File: src/rtl/mul_div_seq_if.sv
// Request / write-back bundle between the register bank and mul_div_seq.
//   start, op, src1, src2, rd : request side (driven by the issuing master)
//   busy, done, we, a3, wd3   : status and bank write-port side (driven by the unit)
interface mul_div_seq_if #(
  parameter int unsigned XLEN = 32
);
  logic            start;
  logic [1:0]      op;
  logic [XLEN-1:0] src1;
  logic [XLEN-1:0] src2;
  logic [4:0]      rd;
  logic            busy;
  logic            done;
  logic            we;
  logic [4:0]      a3;
  logic [XLEN-1:0] wd3;

  modport master (
    output start, op, src1, src2, rd,
    input  busy, done, we, a3, wd3
  );

  modport slave (
    input  start, op, src1, src2, rd,
    output busy, done, we, a3, wd3
  );
endinterface

File: src/rtl/mul_div_seq.sv
// Iterative unsigned multiply/divide unit (MUL, MULHU, DIVU, REMU).
// Latches operands on start, iterates XLEN cycles, then issues one
// write-back cycle to the register bank.
//   clk   : clock, rising edge
//   reset : synchronous, active-high
//   bus   : slave side of mul_div_seq_if (request in, status/write-back out)
module mul_div_seq #(
  parameter int unsigned XLEN = 32
) (
  input  logic          clk,
  input  logic          reset,
  mul_div_seq_if.slave  bus
);

  localparam int unsigned CW = $clog2(XLEN);

  typedef enum logic [1:0] {S_IDLE, S_CALC, S_WB} state_t;

  state_t          r_state;
  state_t          w_state_nxt;
  logic [CW-1:0]   r_cnt;
  logic [1:0]      r_op;
  logic [XLEN-1:0] r_b;
  logic [XLEN-1:0] r_hi;
  logic [XLEN-1:0] r_lo;
  logic [4:0]      r_rd;
  logic [4:0]      r_a3;
  logic [XLEN-1:0] r_wd3;

  logic            w_div0;
  logic            w_last;
  logic [XLEN:0]   w_mul_sum;
  logic [XLEN:0]   w_shift;
  logic            w_ge;
  logic [XLEN-1:0] w_diff;
  logic [XLEN-1:0] w_hi_nxt;
  logic [XLEN-1:0] w_lo_nxt;

  assign w_div0 = bus.op[1] && (bus.src2 == '0);
  assign w_last = (r_cnt == CW'(XLEN - 1));

  // r_hi/r_lo are shared: {hi,lo} is the product accumulator for multiply,
  // and partial remainder / dividend-becoming-quotient for divide.
  // Multiply: add to the high half, then shift the whole pair right.
  assign w_mul_sum = {1'b0, r_hi} + (r_lo[0] ? {1'b0, r_b} : '0);
  // Divide: shift in next dividend bit to form the XLEN+1-bit trial remainder.
  assign w_shift   = {r_hi, r_lo[XLEN-1]};
  assign w_ge      = (w_shift >= {1'b0, r_b});
  // When w_ge holds the true difference fits in XLEN bits.
  assign w_diff    = w_shift[XLEN-1:0] - r_b;

  always_comb begin
    w_hi_nxt = r_hi;
    w_lo_nxt = r_lo;
    if (r_op[1]) begin
      w_hi_nxt = w_ge ? w_diff : w_shift[XLEN-1:0];
      w_lo_nxt = {r_lo[XLEN-2:0], w_ge};
    end else begin
      w_hi_nxt = w_mul_sum[XLEN:1];
      w_lo_nxt = {w_mul_sum[0], r_lo[XLEN-1:1]};
    end
  end

  always_comb begin
    w_state_nxt = r_state;
    unique case (r_state)
      S_IDLE:  if (bus.start) w_state_nxt = w_div0 ? S_WB : S_CALC;
      S_CALC:  if (w_last)    w_state_nxt = S_WB;
      S_WB:    w_state_nxt = S_IDLE;
      default: w_state_nxt = S_IDLE;
    endcase
  end

  always_ff @(posedge clk) begin
    if (reset) r_state <= S_IDLE;
    else       r_state <= w_state_nxt;
  end

  always_ff @(posedge clk) begin
    if (reset) begin
      r_cnt <= '0;
      r_op  <= '0;
      r_b   <= '0;
      r_hi  <= '0;
      r_lo  <= '0;
      r_rd  <= '0;
      r_a3  <= '0;
      r_wd3 <= '0;
    end else begin
      unique case (r_state)
        S_IDLE: begin
          if (bus.start) begin
            r_op  <= bus.op;
            r_b   <= bus.src2;
            r_rd  <= bus.rd;
            r_cnt <= '0;
            r_hi  <= '0;
            r_lo  <= bus.src1;
            if (w_div0) begin
              r_wd3 <= bus.op[0] ? bus.src1 : '1;
              r_a3  <= bus.rd;
            end
          end
        end
        S_CALC: begin
          r_hi  <= w_hi_nxt;
          r_lo  <= w_lo_nxt;
          r_cnt <= r_cnt + 1'b1;
          if (w_last) begin
            // High half holds MULHU result / remainder; low half MUL / quotient.
            r_wd3 <= r_op[0] ? w_hi_nxt : w_lo_nxt;
            r_a3  <= r_rd;
          end
        end
        default: ;
      endcase
    end
  end

  assign bus.busy = (r_state != S_IDLE);
  assign bus.done = (r_state == S_WB);
  assign bus.we   = (r_state == S_WB) && (r_a3 != '0);
  assign bus.a3   = r_a3;
  assign bus.wd3  = r_wd3;

endmodule

File: src/flat_wrapper.sv
// flat-port wrapper written by rule: the top's interface ports become plain ports
module mul_div_seq_flat 
#(
  parameter int unsigned XLEN = 32
)
  (clk, reset, bus_start, bus_op, bus_src1, bus_src2, bus_rd, bus_busy, bus_done, bus_we, bus_a3, bus_wd3);
  mul_div_seq_if #(.XLEN(XLEN)) bus_i ();
  input  logic clk;
  input  logic reset;
  input wire logic [$bits(bus_i.start)-1:0] bus_start;
  input wire logic [$bits(bus_i.op)-1:0] bus_op;
  input wire logic [$bits(bus_i.src1)-1:0] bus_src1;
  input wire logic [$bits(bus_i.src2)-1:0] bus_src2;
  input wire logic [$bits(bus_i.rd)-1:0] bus_rd;
  output wire logic [$bits(bus_i.busy)-1:0] bus_busy;
  output wire logic [$bits(bus_i.done)-1:0] bus_done;
  output wire logic [$bits(bus_i.we)-1:0] bus_we;
  output wire logic [$bits(bus_i.a3)-1:0] bus_a3;
  output wire logic [$bits(bus_i.wd3)-1:0] bus_wd3;
  assign bus_i.start = bus_start;
  assign bus_i.op = bus_op;
  assign bus_i.src1 = bus_src1;
  assign bus_i.src2 = bus_src2;
  assign bus_i.rd = bus_rd;
  assign bus_busy = bus_i.busy;
  assign bus_done = bus_i.done;
  assign bus_we = bus_i.we;
  assign bus_a3 = bus_i.a3;
  assign bus_wd3 = bus_i.wd3;
  mul_div_seq #(.XLEN(XLEN)) u_core (.clk(clk), .reset(reset), .bus(bus_i));
endmodule
File: config.mk
export PLATFORM = ihp-sg13g2
export DESIGN_NAME = mul_div_seq_flat
export DESIGN_NICKNAME = d
export VERILOG_FILES = /design/src/rtl/mul_div_seq_if.sv /design/src/rtl/mul_div_seq.sv /design/src/flat_wrapper.sv
export SDC_FILE = /design/constraint.sdc
export NUM_CORES = 1
export LEC_CHECK = 0
export BUFFER_PORTS_ARGS = -buffer_cell sg13g2_buf_2
export CAP_MARGIN = 0
export CORE_MARGIN = 20
export CORE_UTILIZATION = 30
export DETAILED_ROUTE_END_ITERATION = 7
export MAX_ROUTING_LAYER = Metal4
export SKIP_CTS_REPAIR_TIMING = 1
export SLEW_MARGIN = 0
export SYNTH_ARGS = -nofsm -noshare
export SYNTH_HDL_FRONTEND = slang
export SYNTH_SLANG_ARGS = --single-unit
File: constraint.sdc
create_clock -name clk -period 3 [get_ports clk]
set_input_delay 0.45 -clock clk [delete_from_list [all_inputs] [get_ports clk]]
set_output_delay 0.45 -clock clk [all_outputs]
set_load 0.02 [all_outputs]
==> summary.md, run 1 <==
| Metric | Value |
|---|---|
| Status | finished, violations left |
| Failing checks | max-fanout violations |
| HP Class | reg2reg |
| Post-synth top area cell | dfrbpq_1 |
| Share of layout cells above drive strength 1 | 9.09% |
| Setup TNS | 0 ns |
| Grt total ovfl | 0 |
| Leak | 3310 nW |
| Ys flop type | dfrbpq_1 |
| Final Hold Vio Count | 0 |
| First-pass GRT wire length | 106 mm |
| Capturing point of the worst reg2reg path | u_core.bus.wd3[20] |
| Crit-path most repeated cell | a221oi_1 |
| Most numerous cell in the Yosys netlist | nand2_1 |
| Most area-consuming cells after synthesis | dfrbpq_1 (30%), nand2_1 (8.4%), o21ai_1 (7.8%), a21oi_1 (7.0%), xnor2_1 (5.6%) |
| Warnings, synthesis | 1 |
| Row count | 74 |
| Root Buffer | buf_16 |
| CP max FO | 7 |
| CTS tree | done |
| Port Buffers | 113 |
| Origin of the critical flop-to-flop path | u_core.r_hi[3] |
| Die height | 323 microns |
| Crit path from | u_core.r_hi[3] |
| Hold Slack | 0.298 ns |
| Syn Area/Cell | 12.6 sq um |
| Worst r2r path cells | 16 |
| Clock-pin slew on the worst setup and hold paths | 0.02 ns |
| Slew headroom | 73.9% |
| Maxcap violations | 0 |
| Full die area | 0.104 sq mm |
| Fin util | 35.6% |
| Dpl hpwl | 59.1 mm |
| Worst setup path category | reg2reg |
| Flop-to-flop setup slack | 0.16 ns |
| TAP cells | 0 |
| Crit-path slowest cell | a221oi_1 |
| Hold_sp | u_core.r_rd[2] |
| 1st-iter DRT viols | 1,176 |
| Final Critical Period | 2.84 ns |
| Clock sinks | 147 |
| Synth Register Bits | 147 |
| Final period utilization | 94.5% |
| Filler instances | 5,205 |
| Maximum clock path buffer count | 3 |
| Largest net degree at the start of global routing | 17 |
| Setup violations, final | 0 |
| Number of buffers created by CTS | 49 |
| Antenna diodes | 0 |
| # DRC | 0 |
| WP data required | 3.15 ns |
| Fmax | 353 MHz |
| CP peak stage delay | 0.30 ns |
| Critical Path End | u_core.bus.wd3[20] |
| Critical Path Start Type | flip-flop |
| Worst-Skew Late Latency | 0.29 ns |
| Crit end category | flip-flop |
| Post-Layout Inst Area | 0.0282 sq mm |
| Register area | 0.00721 sq mm |
| Fin nets | 2,307 |
| Core Footprint | 0.0791 sq mm |
| Sequential fraction of the synthesis area | 30.0% |
| Post-synth top cells | nand2_1 (277), o21ai_1 (207), a21oi_1 (186) |
| Worst-Margin Slew | 0.654 ns |
| Peak VDD IR | 0.00523 V |
| DP Area | 0.0257 sq mm |
| Antenna violations before repair | 0 |
| Post-route insts no fill | 2,244 |
| Placed Cells | 2,164 |
| WL per Instance | 31.9 microns |
| CP arrival | 2.98 ns |
| Layout Skew | 0.00608 ns |
| Routed vias/inst | 6.66 |
| Placer Congestion | 0.680 |
| Drt first pass iters | 5 |
| I/O pins | 114 |
| Final ANT Viol Nets | 0 |
| Vias in the first global route | 14.5k |
| Synth unique cells | 38 |
| Htree depth | 5 |
| Post-synth top area share | 30.0% |
| Max-fanout violation count | 1 |
| Area of the multi-input gates | 0.0144 sq mm |
| Routed WL | 71.6 mm |
| Overall Global Routing Usage | 12.2% |
| Initial core utilization | 30.4% |
| PwrDens | 261 mW/mm^2 |
| Post-Synthesis Cells | 1,901 |
| Max Transition Viols Final | 0 |
| Area Growth Syn to Fin | 17.3% |
| Vias | 15.0k |
| Critical-path cell list | inv_1 -> a221oi_1 -> and3_1 -> a221oi_1 -> o21ai_1 -> nand3_1 -> nand3_1 -> a21o_2 -> nand3_1 -> buf_4 -> buf_4 -> a221oi_1 -> xnor2_1 -> a221oi_1 -> nor2_2 -> nor4_1 |
| Die width | 323 microns |
| Synthesized area | 0.0240 sq mm |
## area by class of cell
cell class              instances  share of cell area, %
multi-input cells            1468                   51.1
flip-flops and latches        147                   25.6
repair buffers                356                   10.1
clock buffers                  49                   7.89
tie cells                     147                   3.79
inverters                      64                   1.26
clock inverters                13                  0.251
## worst max-delay path: cells and delay by family, from the launching register on
family	cells	cell delay, ns
compound gates	6	1.14
xor+xnor	1	0.17
buf+inv	3	0.28
flops	1	0.22
simple gates	6	0.90
## cells by family after synthesis
group / after synthesis / share of synthesized area, %
other cells: 1 / 0.0302
simple gates: 777 / 27.3
compound gates: 562 / 24.1
mux: 19 / 1.68
flops: 147 / 30.0
buf+inv: 285 / 10.2
xor+xnor: 110 / 6.65
## power by group
group	internal (mW)	switching (mW)
clock	2.38	0.885
combinational	0.410	0.760
sequential	2.82	0.0892
total	5.61	1.73
## state kept, by name, indices dropped and copies added (netlist names)
name,cells
u_core.bus.a3,5
u_core.bus.wd3,32
u_core.r_b,32
u_core.r_cnt,5
u_core.r_hi,32
u_core.r_lo,32
u_core.r_op,2
u_core.r_rd,5
u_core.r_state,2
## per-stage QoR
step	setup WS [ns]	total power [mW]
after floorplan	0.628	3.68
final	0.164	7.34
after global routing	-0.0154	7.57
after global placement	0.119	4.03
after CTS	0.0723	7.32
after detailed placement	0.0649	4.04
## worst min-delay path by stage
stage / depth (start not counted) / endpoint
floorplan: 2 / u_core.r_rd[0]
global placement: 2 / u_core.r_rd[2]
detailed placement: 2 / u_core.r_rd[1]
CTS: 3 / u_core.r_rd[2]
global route: 3 / u_core.r_rd[2]
finish: 2 / u_core.r_rd[2]
## routing by layer
metal	wire [microns]	vias to the layer above	global-route usage [%]
Metal2	32100	7052	19.8
Metal1	-	7189	-
Metal5	0	-	-
Metal4	4260	0	0.152
Metal3	35300	709	15.7
## layout by cell type, fill, tap and decap left out, drive strengths merged
master / instances
or2: 24
dfrbpq: 147
and4: 3
a221oi: 86
xor2: 18
and3: 12
nand3: 49
nand2b: 53
nor3: 64
mux4: 3
a21o: 40
nor2: 154
o21ai: 207
or4: 4
nand2: 281
a21oi: 189
nor2b: 45
nor4: 28
mux2: 16
nand4: 11
nand3b: 6
or3: 12
a22oi: 40
buf: 405
xnor2: 92
tiehi: 147
and2: 31
inv: 77
(Power assumes the default switching activity.)
==> run 2, diff against run 1 <==
CELL_PAD_IN_SITES_DETAIL_PLACEMENT = 1   (was default)
CELL_PAD_IN_SITES_GLOBAL_PLACEMENT = 1   (was default)
CORE_MARGIN = 25   (was 20)
CTS_BUF_LIST = sg13g2_buf_4 sg13g2_buf_8   (was default)
PLACE_DENSITY_LB_ADDON = 0.1   (was default)
==> run 2 against run 1 <==
Net effect: the run still ends with max-fanout violations unresolved; register-to-register slack got worse by 0.06 ns; combinational power about the same; clock power decreased by 41%; largest cell class unchanged.
==> summary.md, run 2 (synthesized netlist as in run 1, its figures left out) <==
| Metric | Value |
|---|---|
| Final period utilization | 96.6% (+2.1 points) |
| Status | finished, violations left |
| Internal power | 4.44 mW (-21%) |
| Overall Global Routing Usage | 12.9% (+0.74 points) |
| Vias in the first global route | 15.3k (+5.7%) |
| Capturing point of the worst reg2reg path | u_core.bus.wd3[20] |
| Crit-path most repeated cell | a221oi_1 |
| Worst r2r path cells | 17 (+1) |
| Hold Path Depth | 2 (unchanged) |
| Port Buffers | 113 (unchanged) |
| CTS tree | done |
| Unrepaired setup endpoints after global routing | yes |
| Maxcap violations | 0 (unchanged) |
| Most frequent cells in the layout | nand2_1 (277), buf_1 (212), o21ai_1 (207), a21oi_1 (186), nor2_1 (154) |
| WP data required | 3.18 ns (+0.03 ns) |
| CP arrival | 3.08 ns (+0.10 ns) |
| Area Growth Syn to Fin | 12.9% |
| CP peak stage delay | 0.30 ns (about the same) |
| Final worst slack | 0.101 ns (-0.0632 ns) |
| First-pass GRT wire length | 117 mm (+11%) |
| Origin of the critical flop-to-flop path | u_core.r_b[1] |
| Core Footprint | 0.0789 sq mm (-0.17%) |
| Place WS | 0.00787 ns (-0.0570 ns) |
| Largest net degree at the start of global routing | 17 (unchanged) |
| Clk pwr share | 32.0% (-13 points) |
| Commonest non-fill, non-tap cell in the layout | nand2_1 |
| Antenna violations before repair | 0 (unchanged) |
| Initial core utilization | 30.4% (+0.052 points) |
| Share of layout cells above drive strength 1 | 9.45% (+0.36 points) |
| Dpl hpwl | 66.7 mm (+13%) |
| Slew headroom | 77.3% (+3.4 points) |
| Crit-path slowest cell | a221oi_1 |
| Vias | 14.2k (-4.7%) |
| # DRC | 0 (unchanged) |
| Peak VDD IR | 0.00666 V (+27%) |
| Final Hold Vio Count | 0 (unchanged) |
| Fin nets | 2,306 (-0.043%) |
| Maximum clock path buffer count | 3 (unchanged) |
| Total power | 6.03 mW (-18%) |
| Final ANT Viol Nets | 0 (unchanged) |
| Failing checks | max-fanout violations |
| Max-fanout violation count | 1 (unchanged) |
| Net Sw Frac | 26.4% (+2.8 points) |
| Crit end category | flip-flop |
| Seq pwr share | 48.1% (+8.5 points) |
| HP Class | reg2reg |
| Hold_sp | u_core.r_rd[1] |
| Drt first pass iters | 5 (unchanged) |
| Fmax | 345 MHz (-2.2%) |
| Top delay family on crit path | compound AO/OA/AOI/OAI gates |
| Gate power share | 19.9% (+4.0 points) |
| CP Buf/Inv Count | 4 (+1) |
| Worst-Skew Late Latency | 0.34 ns (+0.05 ns) |
| Routed vias/inst | 6.35 (-4.7%) |
| Final Critical Period | 2.90 ns (+0.0632 ns) |
| TAP cells | 0 (unchanged) |
| Net Sw Power | 1.59 mW (-8.2%) |
| Critical-path cell list | inv_1 -> a221oi_1 -> nor2_1 -> a221oi_1 -> buf_2 -> o21ai_1 -> buf_1 -> nand3_1 -> nand3_1 -> a21o_1 -> a21oi_2 -> buf_4 -> a221oi_1 -> xnor2_1 -> a221oi_1 -> nor2_1 -> nor4_1 |
| Max Transition Viols Final | 0 (unchanged) |
| Leak | 3130 nW (-5.5%) |
| Worst setup path category | reg2reg |
| Setup TNS | 0 ns (unchanged) |
| Antenna diodes | 0 (unchanged) |
| Placer Congestion | 0.625 (-8.0%) |
| Number of buffers created by CTS | 49 (unchanged) |
| I/O pins | 114 (unchanged) |
| PwrDens | 222 mW/mm^2 (-15%) |
| Clock sinks | 147 (unchanged) |
| Row count | 74 (unchanged) |
| Full die area | 0.111 sq mm (+6.3%) |
| Die width | 333 microns (+3.1%) |
| Clock-pin slew on the worst setup and hold paths | 0.03 ns (about the same) |
| Grt total ovfl | 0 (unchanged) |
| Routed WL | 80.2 mm (+12%) |
| Die height | 333 microns (+3.1%) |
| Flop-to-flop setup slack | 0.10 ns (-0.06 ns) |
| WL per Instance | 35.8 microns (+12%) |
| Layout Skew | 0.0217 ns (+0.0156 ns) |
| 1st-iter DRT viols | 658 (-44%) |
| Htree depth | 5 (unchanged) |
| CP max FO | 8 (+1) |
| Root Buffer | buf_8 |
| Hold Path Sink | u_core.r_rd[1] |
| Setup violations, final | 0 (unchanged) |
| Critical Path Start Type | flip-flop |
| Fin util | 34.4% (-1.3 points) |
| Worst-Margin Slew | 0.568 ns (-0.0857 ns) |
## run 2: final cells by class
| type | instances | area [sq um] |
|---|---|---|
| Timing Repair Buffer | 355 | 2900 |
| Sequential cell | 147 | 7200 |
| Clock inverter | 13 | 70.8 |
| Clock buffer | 49 | 1160 |
| Tie cell | 147 | 1070 |
| Fill cell | 6028 | 51800 |
| Multi-Input combinational cell | 1468 | 14400 |
| Inverter | 64 | 356 |
## run 2: stage by stage
step | hold WS, ns | cell area, sq um | cells
after floorplan | 0.278 | 25100 | 2047
after global placement | 0.287 | 25800 | 2176
after detailed placement | 0.294 | 25800 | 2176
after CTS | 0.251 | 27100 | 2238
after global routing | 0.244 | 27100 | 2243
final | 0.298 | 27100 | 2243
## run 2: how the worst max path moves through the flow
stage,from,to,slack [ns],cells past startpoint
CTS,u_core.r_b[1],u_core.bus.wd3[20],0.04,16
global route,u_core.r_b[1],u_core.bus.wd3[20],-0.11,17
global placement,u_core.r_b[1],u_core.bus.wd3[20],0.06,16
floorplan,u_core.r_lo[31],u_core.bus.wd3[8],0.63,23
detailed placement,u_core.r_b[1],u_core.bus.wd3[20],0.008,16
finish,u_core.r_b[1],u_core.bus.wd3[20],0.10,17
## run 2: power groups by stage
stage | sequential, mW | combinational [mW] | clock [mW]
5_1_grt | 2.92 | 1.33 | 2.07
6_report | 2.90 | 1.20 | 1.93
4_1_cts | 2.91 | 1.20 | 1.96
3_5_place_dp | 2.93 | 1.19 | 0
3_3_place_gp | 2.93 | 1.19 | 0
2_1_floorplan | 2.89 | 0.790 | 0
## run 2: worst min-delay path, cell delays in order, from the launching register on
cell and delay (ns):
dfrbpq_1 0.17, nand2_1 0.04, a21oi_1 0.05
## run 2: routing by layer
layer	GRT usage [%]	routed length, microns	vias up
Metal3	16.5	39600	246
Metal5	-	0	-
Metal1	-	-	7190
Metal4	0	1770	0
Metal2	21.2	38800	6805
==> run 3, diff against run 2 <==
CELL_PAD_IN_SITES_DETAIL_PLACEMENT = 0   (was 1)
CELL_PAD_IN_SITES_GLOBAL_PLACEMENT = 2   (was 1)
CORE_MARGIN = default   (was 25)
==> run 3 against run 2 <==
Net effect: the flow still finishes with violations (max-fanout violations); setup slack improved by 0.034 ns; sequential share of layout area down 0.19 points; via count grew 0.37%; flip-flop and latch count is the same; non-clock buffer count up 27; wire length fell by 2.8%; global-route usage increased by 0.97 points.
==> summary.md, run 3 (synthesized netlist as in run 1, its figures left out) <==
| Metric | Value |
|---|---|
| Status | finished, violations left |
| Failing checks | max-fanout violations |
| Critical Path Start Type | flip-flop |
| Routed WL | 78.0 mm (-2.8%) |
| Slew headroom | 73.7% (-3.6 points) |
| Capturing point of the worst reg2reg path | u_core.bus.wd3[31] |
| Layout Skew | 0.00803 ns (-0.0136 ns) |
| Final ANT Viol Nets | 0 (unchanged) |
| Final Hold Vio Count | 0 (unchanged) |
| Seq pwr share | 48.0% (about the same) |
| Full die area | 0.101 sq mm (-8.8%) |
| Maximum clock path buffer count | 3 (unchanged) |
| Placer Congestion | 0.623 (-0.40%) |
| Vias in the first global route | 14.6k (-4.6%) |
| 1st-iter DRT viols | 830 (+26%) |
| Clock sinks | 147 (unchanged) |
| Drt first pass iters | 5 (unchanged) |
| Fmax | 349 MHz (+1.2%) |
| Worst-Margin Slew | 0.659 ns (+0.0902 ns) |
| Worst-Skew Late Latency | 0.35 ns (about the same) |
| Row count | 74 (unchanged) |
| Setup violations, final | 0 (unchanged) |
| PwrDens | 221 mW/mm^2 (-0.63%) |
| Setup TNS | 0 ns (unchanged) |
| Final Critical Period | 2.87 ns (-0.0342 ns) |
| Worst setup path category | reg2reg |
| Fin nets | 2,333 (+1.2%) |
| Flop-to-flop setup slack | 0.13 ns (+0.03 ns) |
| Leak | 3290 nW (+5.3%) |
| Htree depth | 5 (unchanged) |
| First-pass GRT wire length | 113 mm (-3.7%) |
| Net Sw Power | 1.60 mW (+0.66%) |
| Final period utilization | 95.5% (-1.1 points) |
| Vias | 14.3k (+0.37%) |
| HP Class | in2reg |
| Share of layout cells above drive strength 1 | 9.78% (+0.33 points) |
| Maxcap violations | 0 (unchanged) |
| Overall Global Routing Usage | 13.9% (+0.97 points) |
| Root Buffer | buf_8 |
| Initial core utilization | 30.4% (-0.052 points) |
| Antenna violations before repair | 0 (unchanged) |
| Hold Path Depth | 3 (+1) |
| CTS tree | done |
| Peak VDD IR | 0.0106 V (+59%) |
| Port Buffers | 113 (unchanged) |
| Hold_sp | bus_rd[3] |
| Gate power share | 19.9% (about the same) |
| Commonest non-fill, non-tap cell in the layout | nand2_1 |
| Unrepaired setup endpoints after global routing | yes |
| # DRC | 0 (unchanged) |
| CP arrival | 3.06 ns (-0.02 ns) |
| Internal power | 4.45 mW (+0.22%) |
| Largest net degree at the start of global routing | 17 (unchanged) |
| Filler instances | 5,460 (-9.4%) |
| Origin of the critical flop-to-flop path | u_core.r_lo[0] |
| Max Transition Viols Final | 0 (unchanged) |
| TAP cells | 0 (unchanged) |
| Crit end category | flip-flop |
| Max-fanout violation count | 1 (unchanged) |
| Die height | 318 microns (-4.5%) |
| I/O pins | 114 (unchanged) |
| Grt total ovfl | 0 (unchanged) |
| Worst r2r path cells | 19 (+2) |
| Core Footprint | 0.0791 sq mm (+0.17%) |
| WL per Instance | 34.4 microns (-3.9%) |
| Antenna diodes | 0 (unchanged) |
| Net Sw Frac | 26.5% (+0.084 points) |
| Clock-pin slew on the worst setup and hold paths | 0.03 ns (about the same) |
| Number of buffers created by CTS | 49 (unchanged) |
| Die width | 318 microns (-4.5%) |
| Fin util | 34.6% (+0.28 points) |
| CP max FO | 8 (unchanged) |
| WP data required | 3.19 ns (about the same) |
| Dpl hpwl | 64.6 mm (-3.1%) |
| Clk pwr share | 32.1% (about the same) |
| Most frequent cells in the layout | nand2_1 (277), buf_1 (242), o21ai_1 (207), a21oi_1 (184), nor2_1 (154) |
| Area Growth Syn to Fin | 14.0% |
| Routed vias/inst | 6.30 (-0.82%) |
| Hold Path Sink | u_core.r_rd[3] |
## run 3: final cells by class
cell class,count,area (sq um),share of cell area [%]
tie,147,1070,3.89
clock inverter,13,70.8,0.258
inverter,64,356,1.30
multi-input combinational,1468,14400,52.5
sequential,147,7220,26.4
clock buffer,49,1160,4.22
timing repair buffer,382,3130,11.4
## run 3: worst max path at each step
stage	from	end	slack [ns]	depth (start not counted)
after floorplan	u_core.r_lo[31]	u_core.bus.wd3[8]	0.63	23
after global placement	u_core.r_lo[0]	u_core.bus.wd3[31]	0.06	17
after detailed placement	u_core.r_lo[0]	u_core.bus.wd3[31]	-0.18	17
after CTS	u_core.r_lo[0]	u_core.bus.wd3[31]	-0.24	18
after global routing	u_core.r_lo[0]	u_core.bus.wd3[31]	-0.11	20
final	u_core.r_lo[0]	u_core.bus.wd3[31]	0.13	19
## run 3: critical path: stages, from the launching register on
cell      delay (ns)
dfrbpq_2        0.25
buf_8           0.13
buf_8           0.08
buf_2           0.16
buf_2           0.16
buf_1           0.16
nand2_1         0.12
a221oi_1        0.18
o21ai_1         0.08
buf_4           0.10
a22oi_1         0.09
nor3_1          0.11
o21ai_1         0.18
a221oi_1        0.16
buf_1           0.11
o21ai_1         0.09
a22oi_1         0.12
nand2_1         0.08
nand3_1         0.17
a221oi_1        0.19
## run 3: power groups by stage
| stage | clock network (mW) | registers (mW) | logic (mW) |
|---|---|---|---|
| 2_1_floorplan | 0 | 2.89 | 0.790 |
| 3_3_place_gp | 0 | 2.93 | 1.20 |
| 3_5_place_dp | 0 | 2.93 | 1.19 |
| 4_1_cts | 1.98 | 2.91 | 1.20 |
| 5_1_grt | 2.08 | 2.92 | 1.34 |
| 6_report | 1.94 | 2.91 | 1.21 |
## run 3: stage by stage
stage	hold WS (ns)	power [mW]	std cells	worst slack, ns	cell area, sq um
3_3_place_gp	0.287	4.13	2182	0.0611	25900
3_5_place_dp	0.294	4.12	2183	-0.181	25900
5_1_grt	0.227	6.35	2270	-0.106	27400
6_report	0.283	6.06	2270	0.135	27400
4_1_cts	0.230	6.08	2245	-0.238	27100
2_1_floorplan	0.278	3.68	2047	0.628	25100
## run 3: metal layers
layer	global-route usage [%]	wire [microns]	vias up
Metal5	-	0	-
Metal3	18.2	39200	263
Metal1	-	-	7259
Metal2	22.0	36800	6772
Metal4	0.231	2020	0
